==> config.mk <==
export PLATFORM = asap7
export DESIGN_NAME = mse_window_meter_flat
export DESIGN_NICKNAME = d
export VERILOG_FILES = /design/src/rtl/mse_window_meter_if.sv /design/src/rtl/mse_window_meter.sv /design/src/flat_wrapper.sv
export SDC_FILE = /design/constraint.sdc
export NUM_CORES = 1
export LEC_CHECK = 0
export ABC_AREA = 1
export BUFFER_PORTS_ARGS = -buffer_cell BUFx2_ASAP7_75t_R
export CAP_MARGIN = 30
export CORE_UTILIZATION = 50
export CORNER = WC
export DETAILED_ROUTE_END_ITERATION = 10
export PLACE_DENSITY_LB_ADDON = 0.1
export SYNTH_ARGS = -nofsm -noshare
export SYNTH_HDL_FRONTEND = slang
export SYNTH_SLANG_ARGS = --single-unit
==> constraint.sdc <==
# times in ps, capacitances in fF
create_clock -name clk -period 3550 [get_ports clk]
set_clock_uncertainty 10 [all_clocks]
set_input_delay 710 -clock clk [delete_from_list [all_inputs] [get_ports clk]]
set_output_delay 710 -clock clk [all_outputs]
set_load 1 [all_outputs]
==> src/rtl/mse_window_meter_if.sv <==
`default_nettype none
// ============================================================================
// Module      : mse_window_meter_if
// Description : Sample/control bundle between a FIR-pair source and the
//               mse_window_meter scoring block.
//               master : source/controller (drives start, samples)
//               slave  : the meter (drives status and results)
//   start       master->slave  one-cycle request to open a new window
//   in_valid    master->slave  y_approx/y_exact pair valid this cycle
//   y_approx    master->slave  signed approximate FIR output (DATA_W)
//   y_exact     master->slave  signed exact FIR output (DATA_W)
//   busy        slave->master  window in progress (RUN or DRAIN)
//   done        slave->master  one-cycle pulse when results update
//   sse         slave->master  sum of squared errors (ACC_W)
//   mse         slave->master  sse >> LOG2_N (2*DATA_W)
//   max_abs_err slave->master  largest |diff| in window (DATA_W+1),
//                              present only when MSE_PEAK_EN is defined
// Optional    : MSE_PEAK_EN
// Revision    : 1.0 - initial release
// ============================================================================
interface mse_window_meter_if #(
    parameter int DATA_W = 16,
    parameter int LOG2_N = 10
);
    localparam int ACC_W = 2*DATA_W + LOG2_N;

    logic                     start;
    logic                     in_valid;
    logic signed [DATA_W-1:0] y_approx;
    logic signed [DATA_W-1:0] y_exact;
    logic                     busy;
    logic                     done;
    logic [ACC_W-1:0]         sse;
    logic [2*DATA_W-1:0]      mse;
`ifdef MSE_PEAK_EN
    logic [DATA_W:0]          max_abs_err;
`endif

    modport master (
        output start,
        output in_valid,
        output y_approx,
        output y_exact,
        input  busy,
        input  done,
        input  sse,
`ifdef MSE_PEAK_EN
        input  max_abs_err,
`endif
        input  mse
    );

    modport slave (
        input  start,
        input  in_valid,
        input  y_approx,
        input  y_exact,
        output busy,
        output done,
        output sse,
`ifdef MSE_PEAK_EN
        output max_abs_err,
`endif
        output mse
    );
endinterface
`default_nettype wire

==> src/rtl/mse_window_meter.sv <==
`default_nettype none
// ============================================================================
// Module      : mse_window_meter
// Description : Scores an approximate-adder FIR against its exact twin.
//               Accumulates (y_approx - y_exact)^2 over a window of
//               N = 2^LOG2_N valid samples and reports SSE and MSE
//               (SSE >> LOG2_N, truncating).
// Ports       : clk   rising-edge clock
//               rstN  synchronous active-low reset
//               bus   mse_window_meter_if.slave (start, in_valid,
//                     y_approx, y_exact, busy, done, sse, mse
//                     [, max_abs_err])
// Parameters  : DATA_W - sample width, LOG2_N - log2 of window length.
//               ACC_W = 2*DATA_W+LOG2_N is derived internally. The
//               interface instance must use the same DATA_W/LOG2_N.
// Optional    : MSE_PEAK_EN - adds max_abs_err, the largest |diff| seen
//               in the window, latched together with sse/mse.
// Datapath    : S1 diff -> S2 square -> S3 accumulate, each with a valid.
//               Last sample accepted at edge E gives done in the cycle
//               after edge E+4.
// Revision    : 1.0 - initial release
// ============================================================================
module mse_window_meter #(
    parameter int DATA_W = 16,
    parameter int LOG2_N = 10
) (
    input  logic                  clk,
    input  logic                  rstN,
    mse_window_meter_if.slave     bus
);

    localparam int ACC_W = 2*DATA_W + LOG2_N;

    // Counter value at which the accepted sample is the last of the window.
    localparam logic [LOG2_N-1:0] c_CNT_LAST = '1;

    typedef enum logic [1:0] {
        S_IDLE  = 2'd0,
        S_RUN   = 2'd1,
        S_DRAIN = 2'd2,
        S_DONE  = 2'd3
    } state_t;

    state_t r_state;
    state_t w_state_nxt;

    // FSM decode
    logic w_busy;
    logic w_done;
    logic w_clear;   // start honoured: wipe accumulator/counter
    logic w_accept;  // pair enters S1 this cycle
    logic w_latch;   // pipeline empty in DRAIN: publish results

    // Sample counter and pipeline
    logic [LOG2_N-1:0]   r_cnt;
    logic                r_s1_vld;
    logic [DATA_W:0]     r_s1_diff;
    logic                r_s2_vld;
    logic [2*DATA_W-1:0] r_s2_sq;
    logic                r_s3_vld;
    logic [ACC_W-1:0]    r_acc;

    // Published results
    logic [ACC_W-1:0]    r_sse;
    logic [2*DATA_W-1:0] r_mse;

    // Combinational datapath
    logic [DATA_W:0]     w_diff;
    logic [DATA_W:0]     w_abs;
    logic [2*DATA_W-1:0] w_abs_ext;
    logic [2*DATA_W-1:0] w_sq;
    logic [ACC_W-1:0]    w_sq_ext;

    // ------------------------------------------------------------------
    // FSM state register
    // ------------------------------------------------------------------
    always_ff @(posedge clk) begin
        if (!rstN) begin
            r_state <= S_IDLE;
        end else begin
            r_state <= w_state_nxt;
        end
    end

    // ------------------------------------------------------------------
    // FSM next-state and decode
    // ------------------------------------------------------------------
    always_comb begin
        w_state_nxt = r_state;
        w_busy      = 1'b0;
        w_done      = 1'b0;
        w_clear     = 1'b0;
        w_accept    = 1'b0;
        w_latch     = 1'b0;
        case (r_state)
            S_IDLE: begin
                // in_valid is deliberately ignored here, even alongside start.
                if (bus.start) begin
                    w_clear     = 1'b1;
                    w_state_nxt = S_RUN;
                end
            end
            S_RUN: begin
                w_busy = 1'b1;
                if (bus.in_valid) begin
                    w_accept = 1'b1;
                    if (r_cnt == c_CNT_LAST) begin
                        w_state_nxt = S_DRAIN;
                    end
                end
            end
            S_DRAIN: begin
                w_busy = 1'b1;
                // S3 valid covers the cycle in which the final sum settles
                // in r_acc, so results are taken one cycle after it.
                if (!r_s1_vld && !r_s2_vld && !r_s3_vld) begin
                    w_latch     = 1'b1;
                    w_state_nxt = S_DONE;
                end
            end
            S_DONE: begin
                w_done      = 1'b1;
                w_state_nxt = S_IDLE;
            end
            default: begin
                w_state_nxt = S_IDLE;
            end
        endcase
    end

    // ------------------------------------------------------------------
    // Arithmetic
    // ------------------------------------------------------------------
    // One extra bit makes the difference exact for any pair of inputs.
    assign w_diff = {bus.y_approx[DATA_W-1], bus.y_approx}
                  - {bus.y_exact[DATA_W-1],  bus.y_exact};

    // |diff| <= 2^DATA_W - 1, so squaring the magnitude never overflows
    // 2*DATA_W bits and avoids a signed multiplier.
    assign w_abs     = r_s1_diff[DATA_W] ? ((~r_s1_diff) + (DATA_W+1)'(1))
                                         : r_s1_diff;
    assign w_abs_ext = {{(DATA_W-1){1'b0}}, w_abs};
    assign w_sq      = w_abs_ext * w_abs_ext;
    assign w_sq_ext  = {{LOG2_N{1'b0}}, r_s2_sq};

    // ------------------------------------------------------------------
    // Pipeline, counter, accumulator, result registers
    // ------------------------------------------------------------------
    always_ff @(posedge clk) begin
        if (!rstN) begin
            r_cnt     <= '0;
            r_s1_vld  <= 1'b0;
            r_s1_diff <= '0;
            r_s2_vld  <= 1'b0;
            r_s2_sq   <= '0;
            r_s3_vld  <= 1'b0;
            r_acc     <= '0;
            r_sse     <= '0;
            r_mse     <= '0;
        end else begin
            // S1: capture the difference of an accepted pair
            r_s1_vld <= w_accept;
            if (w_accept) begin
                r_s1_diff <= w_diff;
            end

            // S2: square
            r_s2_vld <= r_s1_vld;
            if (r_s1_vld) begin
                r_s2_sq <= w_sq;
            end

            // S3: accumulate; the valid marks the accumulate cycle
            r_s3_vld <= r_s2_vld;

            if (w_clear) begin
                r_cnt <= '0;
                r_acc <= '0;
            end else begin
                if (w_accept) begin
                    r_cnt <= r_cnt + LOG2_N'(1);
                end
                if (r_s2_vld) begin
                    r_acc <= r_acc + w_sq_ext;
                end
            end

            // Results hold until the next window completes; start does
            // not touch them.
            if (w_latch) begin
                r_sse <= r_acc;
                r_mse <= r_acc[ACC_W-1:LOG2_N];
            end
        end
    end

`ifdef MSE_PEAK_EN
    // ------------------------------------------------------------------
    // Peak |diff| tracker, updated alongside the S2 square
    // ------------------------------------------------------------------
    logic [DATA_W:0] r_peak;
    logic [DATA_W:0] r_max_abs;

    always_ff @(posedge clk) begin
        if (!rstN) begin
            r_peak    <= '0;
            r_max_abs <= '0;
        end else begin
            if (w_clear) begin
                r_peak <= '0;
            end else if (r_s1_vld && (w_abs > r_peak)) begin
                r_peak <= w_abs;
            end
            if (w_latch) begin
                r_max_abs <= r_peak;
            end
        end
    end

    assign bus.max_abs_err = r_max_abs;
`endif

    // ------------------------------------------------------------------
    // Outputs
    // ------------------------------------------------------------------
    assign bus.busy = w_busy;
    assign bus.done = w_done;
    assign bus.sse  = r_sse;
    assign bus.mse  = r_mse;

endmodule
`default_nettype wire
==> src/flat_wrapper.sv <==
// flat-port wrapper written by rule: the top's interface ports become plain ports
module mse_window_meter_flat 
#(
    parameter int DATA_W = 16,
    parameter int LOG2_N = 10
)
  (clk, rstN, bus_start, bus_in_valid, bus_y_approx, bus_y_exact, bus_busy, bus_done, bus_sse, bus_mse);
  mse_window_meter_if #(.DATA_W(DATA_W), .LOG2_N(LOG2_N)) bus_i ();
  input  logic clk;
  input  logic rstN;
  input wire logic [$bits(bus_i.start)-1:0] bus_start;
  input wire logic [$bits(bus_i.in_valid)-1:0] bus_in_valid;
  input wire logic [$bits(bus_i.y_approx)-1:0] bus_y_approx;
  input wire logic [$bits(bus_i.y_exact)-1:0] bus_y_exact;
  output wire logic [$bits(bus_i.busy)-1:0] bus_busy;
  output wire logic [$bits(bus_i.done)-1:0] bus_done;
  output wire logic [$bits(bus_i.sse)-1:0] bus_sse;
  output wire logic [$bits(bus_i.mse)-1:0] bus_mse;
  assign bus_i.start = bus_start;
  assign bus_i.in_valid = bus_in_valid;
  assign bus_i.y_approx = bus_y_approx;
  assign bus_i.y_exact = bus_y_exact;
  assign bus_busy = bus_i.busy;
  assign bus_done = bus_i.done;
  assign bus_sse = bus_i.sse;
  assign bus_mse = bus_i.mse;
  mse_window_meter #(.DATA_W(DATA_W), .LOG2_N(LOG2_N)) u_core (.clk(clk), .rstN(rstN), .bus(bus_i));
endmodule
==> results of run 1 <==
[sequential cells by signal, indices dropped and copies added (netlist names)]
name / flops
u_core.r_state: 2
u_core.r_s1_diff: 17
u_core.bus.sse: 11
u_core.r_cnt: 10
u_core.r_s1_vld: 1
u_core.r_acc: 42
u_core.r_s2_vld: 1
u_core.r_s2_sq: 31
u_core.r_s3_vld: 1
u_core.bus.mse: 31
[layout make-up]
type	count	area, sq um
Clock buffer	21	6.50
Clock inverter	11	2.29
Fill cell	2471	216
Inverter	402	17.8
Multi-Input combinational cell	1326	159
Sequential cell	147	42.9
Tap cell	158	4.61
Timing Repair Buffer	124	9.13
[cell families (layout without fill, tap and decap cells)]
group	Yosys count	in the layout	share of synthesized area [%]
fa+ha+maj	154	154	13.2
buf+inv	567	558	13.0
flops	147	147	18.5
compound gates	407	407	18.9
simple gates	552	552	21.6
xor+xnor	213	213	14.8
[synthesized netlist by cell type, drive strengths merged]
cell type    n  area share, %
INV        402            7.7
NOR2       196            7.6
XOR2       168             12
BUF        165            5.3
NAND2      148            5.7
DFFHQN     147             19
FA         143             13
AO21       140            5.3
AND2       126            4.8
AOI21       99            5.0
AND3        48            1.9
OA211       47            2.4
XNOR2       45            3.1
OA21        38            1.7
OAI21       38            1.9
AO32        27            1.4
MAJ         11           0.62
OR3          9           0.34
OR2          8           0.30
AO221        7           0.44
NAND3        7           0.48
NOR3         6           0.42
AOI221       4           0.35
AND5         3           0.15
AO22         3           0.17
AOI22        2           0.13
AO31         1           0.10
AOI211       1          0.076
OR4          1          0.044
[through the flow]
| step | instance area [sq um] | instances | setup slack (ps) | hold slack [ps] | util [%] |
|---|---|---|---|---|---|
| finish | 242 | 2189 | 1843 | 77.7 | 52.9 |
| global route | 242 | 2189 | 1747 | 84.0 | 52.9 |
| CTS | 242 | 2189 | 1842 | 78.2 | 52.9 |
| detailed placement | 233 | 2157 | 1850 | 78.1 | 50.9 |
| global placement | 233 | 2157 | 1876 | 76.9 | 50.9 |
| floorplan | 232 | 2040 | 2008 | 74.6 | - |
[routing by layer]
| metal | vias up | track usage, % |
|---|---|---|
| M5 | 2 | 2.15 |
| M6 | 0 | 0 |
| M2 | 8277 | 22.8 |
| M7 | - | 0 |
| M3 | 587 | 19.0 |
| M4 | 76 | 2.16 |
| M1 | 5863 | - |
[power by group through the flow]
stage,sequential [mW],clock [mW],combinational (mW)
after floorplan,0.0464,0,0.0863
after global placement,0.0469,0,0.0936
after detailed placement,0.0470,0,0.0941
after CTS,0.0457,0.0534,0.0942
after global routing,0.0459,0.0550,0.0988
final,0.0457,0.0526,0.0938
[layout by cell type (no fill, tap or decap), types with 3 or more instances in the layout]
cell type	n
INVx1	394
NOR2x1	190
XOR2x2	168
DFFHQNx1	146
NAND2x1	143
FAx1	143
AO21x1	140
AND2x2	126
BUFx2	122
AOI21x1	99
AND3x1	47
OA211x2	47
XNOR2x2	44
OAI21x1	38
OA21x2	38
AO32x1	27
BUFx16f	16
MAJx2	11
OR3x1	9
OR2x2	8
NAND3x1	7
AO221x1	7
NOR2x2	6
NOR3x1	6
NAND2x2	5
INVx2	5
INVx3	4
AOI221x1	4
AO22x1	3
AND5x1	3
INVx6	3
CKINVDCx6p67	3
[path summary, 6_finish.rpt]
kind | depth (start not counted) | end
setup reg to reg | 31 | u_core.r_s2_sq[31]
hold / removal | 1 | u_core.r_s2_sq[7]
hold reg to reg | 1 | u_core.r_s2_sq[7]
setup / recovery | 31 | u_core.r_s2_sq[31]
[worst max-delay path, delay by kind of cell, from the launching register on]
family / cells / cell delay, ps
DFF: 1 / 135
AOI/OAI and AO/OA: 6 / 221
xor gates and xnor gates: 1 / 67
buffers and inverters: 8 / 341
and+or+nand+nor: 10 / 423
adders and majority gates: 6 / 489
==> results by group, run 1 <==
Status
  – Status: completed

CTS
  – CTS tree: built
  – Post CTS Setup Buffer Count: 0
  – Clock Tree Buf Depth: 2
  – Clock latency at the later pin of the worst-skew pair: 122 ps
  – CTS resizes: 0
  – Clk root buf: BUFx8
  – Hold_buf cts: 0
  – Num CTS Buffers: 17
  – Clk pin slew, worst setup/hold paths: 21 ps
  – CTS Sinks: 147
  – CTS H-tree depth: 4

Floorplan
  – Starting density of the core: 50.6%
  – Die area: roughly 550 sq um
  – Core Area: 457 sq um
  – Site Rows: 79
  – Top Ports: 112
  – Die H: 23.5 um
  – Chip width: 23.5 um

Routing
  – Initial DRC Count: approximately 300
  – ANT nets after route: 0
  – Drt first pass iters: 3
  – Routed length on M2: 1770 um
  – Vias: 14.8k
  – Final wirelength: 4180 um
  – Routed vias/inst: 6.76
  – DRC: 0
  – DR WL M3: 2050 um
  – M4 WL: 278 um
  – Mean routed wirelength per cell: 1.91 um

Synth
  – Mapped Cells: 2,040
  – Cell variety after synth: 39
  – Sequential fraction of the synthesis area: 18.5%
  – Syn nets: 2,219
  – Yosys reg bits: 147
  – Cell Area, Synth: ~230 sq um
  – Synthesis warning total: 1
  – Mean Syn Cell Area: about 0.11 sq um

Critical path
  – Worst path slowest cell: DFFHQNx1
  – Critical path endpoint category: flip-flop
  – Crit path DAT: 1803 ps
  – Critical path required time: between 3000 and 4000 ps
  – CP Launch Point: u_core.r_s1_diff[16]
  – CP startpoint kind: flip-flop
  – Kind of critical path: flip-flop to flip-flop
  – Worst-path maximum fanout: 14
  – CP peak stage delay: 135 ps
  – Setup slack, reg-to-reg: around 1800 ps
  – RR Startpoint: u_core.r_s1_diff[16]

Power and ir drop
  – PwrDens: 795 nW/um^2
  – LEAKAGE: around 3200 nW
  – Psw: 0.0729 mW
  – Peak VDD IR: 0.000744 V
  – Sequential Power Share: 23.8%
  – Sw Share: a little under two fifths
  – Internal: approximately 0.12 mW
  – Clock share of power: 27.4%
  – Overall power: 0.192 mW
  – Comb power frac: ~49%

Final layout
  – Synth-to-Final Area Change: 4.42%
  – Total Nets Final: roughly 2.2k
  – Share of cells above drive strength 1: 30.5%
  – # diodes: 0

Timing
  – Setup-failing EPs final: 0
  – Max_slew headroom: 19.6%
  – Final period utilization: 48.1%
  – Slew Viols, Final: 0
  – F_max: slightly below 600 MHz
  – Min Tclk post-route: about 1700 ps
  – Worst-Margin Slew: 257 ps
  – Fin. Hold Viols: 0
  – RSZ-0062 raised after global routing: no
  – Setup TNS after final layout: 0 ps

Placed design
  – PortBufs: 111
  – Routability cong.: 0.577
  – DPL Wire Length: 3480 um

Global route
  – Pin count of the biggest net entering global routing: 59
  – First-pass GRT wire length: 6870 um
  – Global Route Usage Sum: 9.47%
  – GRT overflow: 0
  – Vias in the first global route: 14.0k

Min path
  – Hold Crit Class: flip-flop to flip-flop
  – Min-delay src: u_core.r_s2_sq[7]

Run
  – Maxcap violations: 0
Power figures use the tool's default switching activity.
==> inputs of run 2 (changes only) <==
--- a/config.mk
+++ b/config.mk
@@ -5,7 +5,7 @@
 export SDC_FILE = /design/constraint.sdc
 export NUM_CORES = 1
 export LEC_CHECK = 0
-export ABC_AREA = 1
+export ABC_AREA = 0
 export BUFFER_PORTS_ARGS = -buffer_cell BUFx2_ASAP7_75t_R
 export CAP_MARGIN = 30
 export CORE_UTILIZATION = 50
==> constraint.sdc (replaced) <==
# times in ps, capacitances in fF
create_clock -name clk -period 1630 [get_ports clk]
set_clock_uncertainty 10 [all_clocks]
set_input_delay 326 -clock clk [delete_from_list [all_inputs] [get_ports clk]]
set_output_delay 326 -clock clk [all_outputs]
set_load 1 [all_outputs]
==> results by group, run 2 <==
CTS
  – Clock Tree Buf Depth: 2 (unchanged)
  – Clk root buf: BUFx8
  – CTS Sinks: 147 (unchanged)
  – Clk pin slew, worst setup/hold paths: 20 ps (about the same)
  – CTS tree: built
  – Num CTS Buffers: 17 (unchanged)
  – Clock latency at the later pin of the worst-skew pair: 118 ps (-4 ps)
  – CTS H-tree depth: 4 (unchanged)

Synth
  – Synthesis warning total: 1 (unchanged)
  – Post-synth ARST share: 0% (unchanged)
  – Top cell type by total area after synthesis: DFFHQNx1
  – Syn nets: 2,204 (-0.68%)
  – Cell Area, Synth: 238 sq um (+2.7%)
  – Mean Syn Cell Area: 0.117 sq um (+3.5%)
  – Cell variety after synth: 43 (+10%)
  – Mapped Cells: 2,025 (-0.74%)
  – Top post-synthesis cells by area: DFFHQNx1, FAx1, XNOR2x2, BUFx2, INVx1
  – Synth cell count leaders: INVx1, BUFx2, NAND2x1
  – Yosys reg bits: 147 (unchanged)
  – Post-synth top area share: 18.0% (-0.49 points)
  – Count leader, synth: INVx1
  – Sequential fraction of the synthesis area: 18.0% (-0.49 points)
  – Synth Flop Type: DFFHQNx1

Final layout
  – Share of cells above drive strength 1: 43.4% (+13 points)
  – Fill cell count: 2,441 (-1.2%)
  – Commonest non-fill, non-tap cell in the layout: INVx1
  – Total Nets Final: 2,176 (-0.96%)
  – Most flops, register: u_core.r_acc
  – # diodes: 0 (unchanged)
  – Most frequent cells in the layout: INVx1, NAND2x1, AND2x2, BUFx2, XNOR2x2
  – Final Util: 52.9% (about the same)
  – Largest register FFs: 42 (unchanged)
  – Final std cells w/o fill: 2,170 (-0.87%)
  – Synth-to-Final Area Change: 4.48% (about the same)

Power and ir drop
  – Peak VDD IR: 0.00166 V (+120%)
  – Sw Share: 38.7% (+0.75 points)
  – LEAKAGE: 3460 nW (+8.2%)
  – Comb power frac: 55.4% (+6.6 points)
  – Psw: 0.185 mW (+150%)
  – Sequential Power Share: 21.9% (-1.9 points)
  – PwrDens: 1920 nW/um^2 (+140%)
  – Internal: 0.290 mW (+150%)
  – Clock share of power: 22.8% (-4.6 points)

Global route
  – GRT overflow: 0 (unchanged)
  – Vias in the first global route: 14.1k (+0.99%)
  – First-pass GRT wire length: 6750 um (-1.7%)
  – Grt peak-use layer: M2
  – GR Util M2: 21.2% (-1.6 points)
  – Global Route Usage Sum: 9.01% (-0.47 points)
  – Pin count of the biggest net entering global routing: 71 (+20%)
  – Grt M3 use: 18.5% (-0.56 points)
  – GR Util M4: 2.34% (+0.18 points)

Timing
  – Slew Viols, Final: 0 (unchanged)
  – Setup TNS after final layout: 0 ps (unchanged)
  – Final period utilization: 96.5% (+48 points)
  – Min Tclk post-route: 1573 ps (-134 ps)
  – Fin. Hold Viols: 0 (unchanged)
  – Setup-failing EPs final: 0 (unchanged)
  – F_max: 636 MHz (+8.5%)
  – Fin Hold WS: 89.4 ps (+11.8 ps)
  – Max_slew headroom: 25.3% (+5.7 points)
  – Worst-Margin Slew: 239 ps (-18.2 ps)

Routing
  – Mean routed wirelength per cell: 1.89 um (-0.96%)
  – DRC: 0 (unchanged)
  – Final wirelength: 4110 um (-1.8%)
  – Drt first pass iters: 4 (+1)
  – Routed vias/inst: 6.94 (+2.5%)
  – ANT nets after route: 0 (unchanged)
  – Initial DRC Count: 337 (+12%)
  – Vias: 15.1k (+1.7%)

Critical path
  – Worst-path maximum fanout: 18 (+4)
  – Crit path DAT: 1666 ps (-136 ps)
  – Worst R2R End: u_core.r_s2_sq[28]
  – RR Startpoint: u_core.r_s1_diff[0]
  – Critical path endpoint category: flip-flop
  – Kind of critical path: flip-flop to flip-flop
  – Worst R2R Path Depth: 29 (-6.5%)
  – CP startpoint kind: flip-flop
  – Critical path required time: 1724 ps (-1922 ps)
  – CP peak stage delay: 106 ps (-28 ps)
  – Setup slack, reg-to-reg: 57 ps (-1786 ps)
  – Worst path slowest cell: FAx1

Min path
  – Hold Path Depth: 2 (+1)
  – Hold EP: u_core.r_cnt[4]
  – Hold Crit Class: flip-flop to flip-flop
  – Min-delay src: u_core.r_cnt[4]

Floorplan
  – Core Area: 470 sq um (+2.8%)
  – Starting density of the core: 50.6% (about the same)
  – Chip width: 23.8 um (+1.2%)
  – Die H: 23.8 um (+1.2%)
  – Die area: 567 sq um (+2.5%)
  – Top Ports: 112 (unchanged)
  – Site Rows: 80 (+1.3%)

Placed design
  – Placed Cells incl. Taps: 2,114 (-2.0%)
  – Routability cong.: 0.568 (-1.5%)
  – DPL Wire Length: 3390 um (-2.5%)
  – PortBufs: 111 (unchanged)

Status
  – Status: completed

Run
  – Maxcap violations: 0 (unchanged)
-- run 2: cell count changes after synthesis, moves of 23 or more --
cell	delta
NAND2x1	+23
AOI21x1	-80
OR3x1	+35
XNOR2x2	+107
BUFx2	+59
XOR2x2	-90
AND3x1	+25
OR2x2	+34
NOR2x1	-145
INVx1	-59
AND2x2	+32
OA211x2	+44
AO21x1	-87
MAJx2	+64
-- run 2: what timing repair did --
action | 4_1_cts | 5_1_grt
endpoints found under the hold margin | 0 | 0
setup endpoints to repair | 3 | 5
hold buffers | 0 | 0
resized for setup | 0 | 4
pin swaps | 4 | 12
setup buffers | 4 | 20
-- run 2: final cells by class --
cell class	instances	area, sq um	share of cell area, %
tap	160	4.67	1.88
multi-input combinational	1320	164	66.0
clock inverter	14	2.96	1.19
inverter	337	14.7	5.93
timing repair buffer	174	13.3	5.37
sequential	147	42.9	17.3
clock buffer	18	5.74	2.31
-- run 2: worst max path at each step --
stage	start	end	slack, ps	depth (start not counted)
floorplan	u_core.r_s1_diff[3]	u_core.r_s2_sq[29]	6	26
global placement	u_core.r_s1_diff[16]	u_core.r_s2_sq[28]	11	24
detailed placement	u_core.r_s1_diff[16]	u_core.r_s2_sq[28]	-5	24
CTS	u_core.r_s1_diff[0]	u_core.r_s2_sq[28]	1	27
global route	u_core.r_s1_diff[0]	u_core.r_s2_sq[28]	-5	29
finish	u_core.r_s1_diff[0]	u_core.r_s2_sq[28]	57	29
-- run 2: critical path, delay by kind of cell (launching register included) --
kind,cells,cell delay (ps)
XOR/XNOR,4,246
flip-flops,1,84
AO/OA/AOI/OAI,11,469
AND/OR/NAND/NOR,5,248
adder cells (fa/ha/maj),3,236
buffers and inverters,6,255
-- run 2: metal layers --
layer | vias up | wire length [um]
M1 | 5940 | -
M2 | 8467 | 1690
M3 | 560 | 2070
M4 | 83 | 272
M5 | 0 | 84
M6 | 0 | 0
M7 | - | 0
-- run 2: kinds of logic after synthesis --
| kind of cell | synth area share (%) |
|---|---|
| and+or+nand+nor | 21.4 |
| adders and majority gates | 16.4 |
| xor gates and xnor gates | 15.7 |
| DFF | 18.0 |
| AOI/OAI and AO/OA | 15.4 |
| buffers and inverters | 13.0 |
-- run 2: power by group through the flow --
| stage | combinational (mW) | clock (mW) | sequential, mW |
|---|---|---|---|
| final | 0.265 | 0.109 | 0.105 |
| after CTS | 0.257 | 0.111 | 0.105 |
| after global placement | 0.253 | 0 | 0.107 |
| after detailed placement | 0.255 | 0 | 0.107 |
| after global routing | 0.279 | 0.114 | 0.105 |
| after floorplan | 0.235 | 0 | 0.105 |
-- run 2: per-stage QoR --
step	cell area (sq um)	power, mW	setup slack, ps
CTS	247	0.473	1.05
detailed placement	237	0.362	-4.65
global placement	237	0.360	10.5
global route	248	0.498	-5.40
floorplan	238	0.340	6.04
finish	248	0.478	57.4
==> inputs of run 3 (changes only) <==
--- a/config.mk
+++ b/config.mk
@@ -10,6 +10,7 @@
 export CAP_MARGIN = 30
 export CORE_UTILIZATION = 50
 export CORNER = WC
+export CTS_BUF_LIST = BUFx8_ASAP7_75t_R
 export DETAILED_ROUTE_END_ITERATION = 10
 export PLACE_DENSITY_LB_ADDON = 0.1
 export SYNTH_ARGS = -nofsm -noshare
==> results by group, run 3 (synthesis gave the netlist of run 2 again) <==
Placed design
  – DPL Wire Length: 3390 um (unchanged)
  – PortBufs: 111 (unchanged)
  – Routability cong.: 0.568 (unchanged)
  – Post-DP Area: 237 sq um (unchanged)

CTS
  – Clk root buf: BUFx8
  – CTS tree: built
  – CTS Sinks: 147 (unchanged)
  – CTS H-tree depth: 4 (unchanged)
  – Num CTS Buffers: 17 (unchanged)
  – Clock latency at the later pin of the worst-skew pair: 98 ps (-20 ps)
  – Clock Tree Buf Depth: 2 (unchanged)
  – Clk pin slew, worst setup/hold paths: 27 ps (+7 ps)

Routing
  – Routed vias/inst: 6.94 (about the same)
  – DRC: 0 (unchanged)
  – Final wirelength: 4120 um (+0.17%)
  – Mean routed wirelength per cell: 1.90 um (+0.17%)
  – Vias: 15.1k (+0.10%)
  – Initial DRC Count: 356 (+5.6%)
  – Routed length on M2: 1680 um (-0.24%)
  – ANT nets after route: 0 (unchanged)
  – DR WL M3: 2080 um (+0.39%)
  – M4 WL: 276 um (+1.5%)
  – Drt first pass iters: 4 (unchanged)

Critical path
  – Worst path slowest cell: FAx1
  – Worst-path maximum fanout: 18 (unchanged)
  – CP Launch Point: u_core.r_s1_diff[0]
  – Crit path DAT: 1652 ps (-15 ps)
  – CP Buf/Inv Count: 5 (-1)
  – Critical path required time: 1709 ps (-15 ps)
  – CP top delay family: compound AO/OA/AOI/OAI gates
  – Critical path endpoint category: flip-flop
  – RR Startpoint: u_core.r_s1_diff[0]
  – CP startpoint kind: flip-flop
  – CP peak stage delay: 107 ps (about the same)
  – Kind of critical path: flip-flop to flip-flop
  – CP dominant cell by count: FAx1

Final layout
  – Commonest non-fill, non-tap cell in the layout: INVx1
  – Share of cells above drive strength 1: 43.4% (unchanged)
  – Most frequent cells in the layout: INVx1, NAND2x1, AND2x2, BUFx2, XNOR2x2
  – Most flops, register: u_core.r_acc
  – Synth-to-Final Area Change: 3.36%
  – Largest register FFs: 42 (unchanged)
  – Fin area: 246 sq um (-1.1%)
  – # diodes: 0 (unchanged)
  – Total Nets Final: 2,176 (unchanged)

Global route
  – Global Route Usage Sum: 9.01% (about the same)
  – First-pass GRT wire length: 6750 um (about the same)
  – GRT overflow: 0 (unchanged)
  – Pin count of the biggest net entering global routing: 71 (unchanged)
  – Vias in the first global route: 14.2k (+0.028%)

Timing
  – F_max: 636 MHz (about the same)
  – Fin. Hold Viols: 0 (unchanged)
  – Setup-failing EPs final: 0 (unchanged)
  – Final period utilization: 96.5% (about the same)
  – Slew Viols, Final: 0 (unchanged)
  – Worst-Margin Slew: 237 ps (-2.05 ps)
  – Max_slew headroom: 25.9% (+0.64 points)
  – Min Tclk post-route: 1573 ps (-0.0378 ps)
  – Fin Hold WS: 89.4 ps (-0.0300 ps)

Floorplan
  – Die H: 23.8 um (unchanged)
  – Starting density of the core: 50.6% (unchanged)
  – Site Rows: 80 (unchanged)
  – Chip width: 23.8 um (unchanged)
  – Die area: 567 sq um (unchanged)
  – Top Ports: 112 (unchanged)
  – Core Area: 470 sq um (unchanged)

Min path
  – Hold Crit Class: flip-flop to flip-flop
  – Min-delay src: u_core.r_cnt[4]

Power and ir drop
  – LEAKAGE: 3390 nW (-1.9%)
  – Peak VDD IR: 0.00116 V (-30%)
  – PwrDens: 1780 nW/um^2 (-7.3%)
  – Overall power: 0.438 mW (-8.3%)

Status
  – Status: completed

Run
  – Maxcap violations: 0 (unchanged)
## run 3: metrics by stage
step	setup slack [ps]	TNS, ps	utilization [%]	instances
6_report	57.4	0	52.3	2170
5_1_grt	-0.102	-0.102	52.3	2170
4_1_cts	2.10	0	51.9	2149
3_5_place_dp	-4.65	-4.65	50.5	2114
3_3_place_gp	10.5	0	50.5	2114
2_1_floorplan	6.04	0	-	2025
## run 3: area by class of cell
| class | count | area [sq um] |
|---|---|---|
| Multi-Input combinational cell | 1320 | 164 |
| Inverter | 337 | 14.7 |
| Tap cell | 160 | 4.67 |
| Clock inverter | 15 | 3.05 |
| Fill cell | 2459 | 224 |
| Timing Repair Buffer | 174 | 13.4 |
| Clock buffer | 17 | 2.97 |
| Sequential cell | 147 | 42.9 |
## run 3: timing repair
| action | in CTS | in global routing |
|---|---|---|
| pin swaps | 2 | 11 |
| setup endpoints to repair | 2 | 5 |
| resized for setup | 0 | 4 |
| hold buffers | 0 | 0 |
| hold endpoints to repair | 0 | 0 |
| setup buffers | 3 | 21 |
## run 3: path summary, 6_finish.rpt
path | endpoint | slack (ps) | cells after the start
worst max-delay path | u_core.r_s2_sq[28] | 57 | 28
worst min-delay path | u_core.r_cnt[4] | 89 | 2
worst max register to register | u_core.r_s2_sq[28] | 57 | 28
worst min register to register | u_core.r_cnt[4] | 89 | 2
## run 3: tightest hold or removal path, stage by stage, from the launching register on
cell	delay, ps
DFFHQNx1	81
NAND2x1	16
AND3x1	24
## run 3: metal layers
metal,share of wire (%),GRT usage [%],vias up
M7,0,0,-
M6,0,0,0
M5,2.0,1.65,0
M4,6.7,2.50,87
M3,50,18.5,556
M2,41,21.2,8482
M1,-,-,5940
## run 3: power breakdown
part	total, mW	internal (mW)	leakage [nW]	switching, mW
clock	0.0714	0.0329	85.7	0.0384
sequential	0.104	0.0977	379	0.00599
combinational	0.263	0.125	2920	0.135
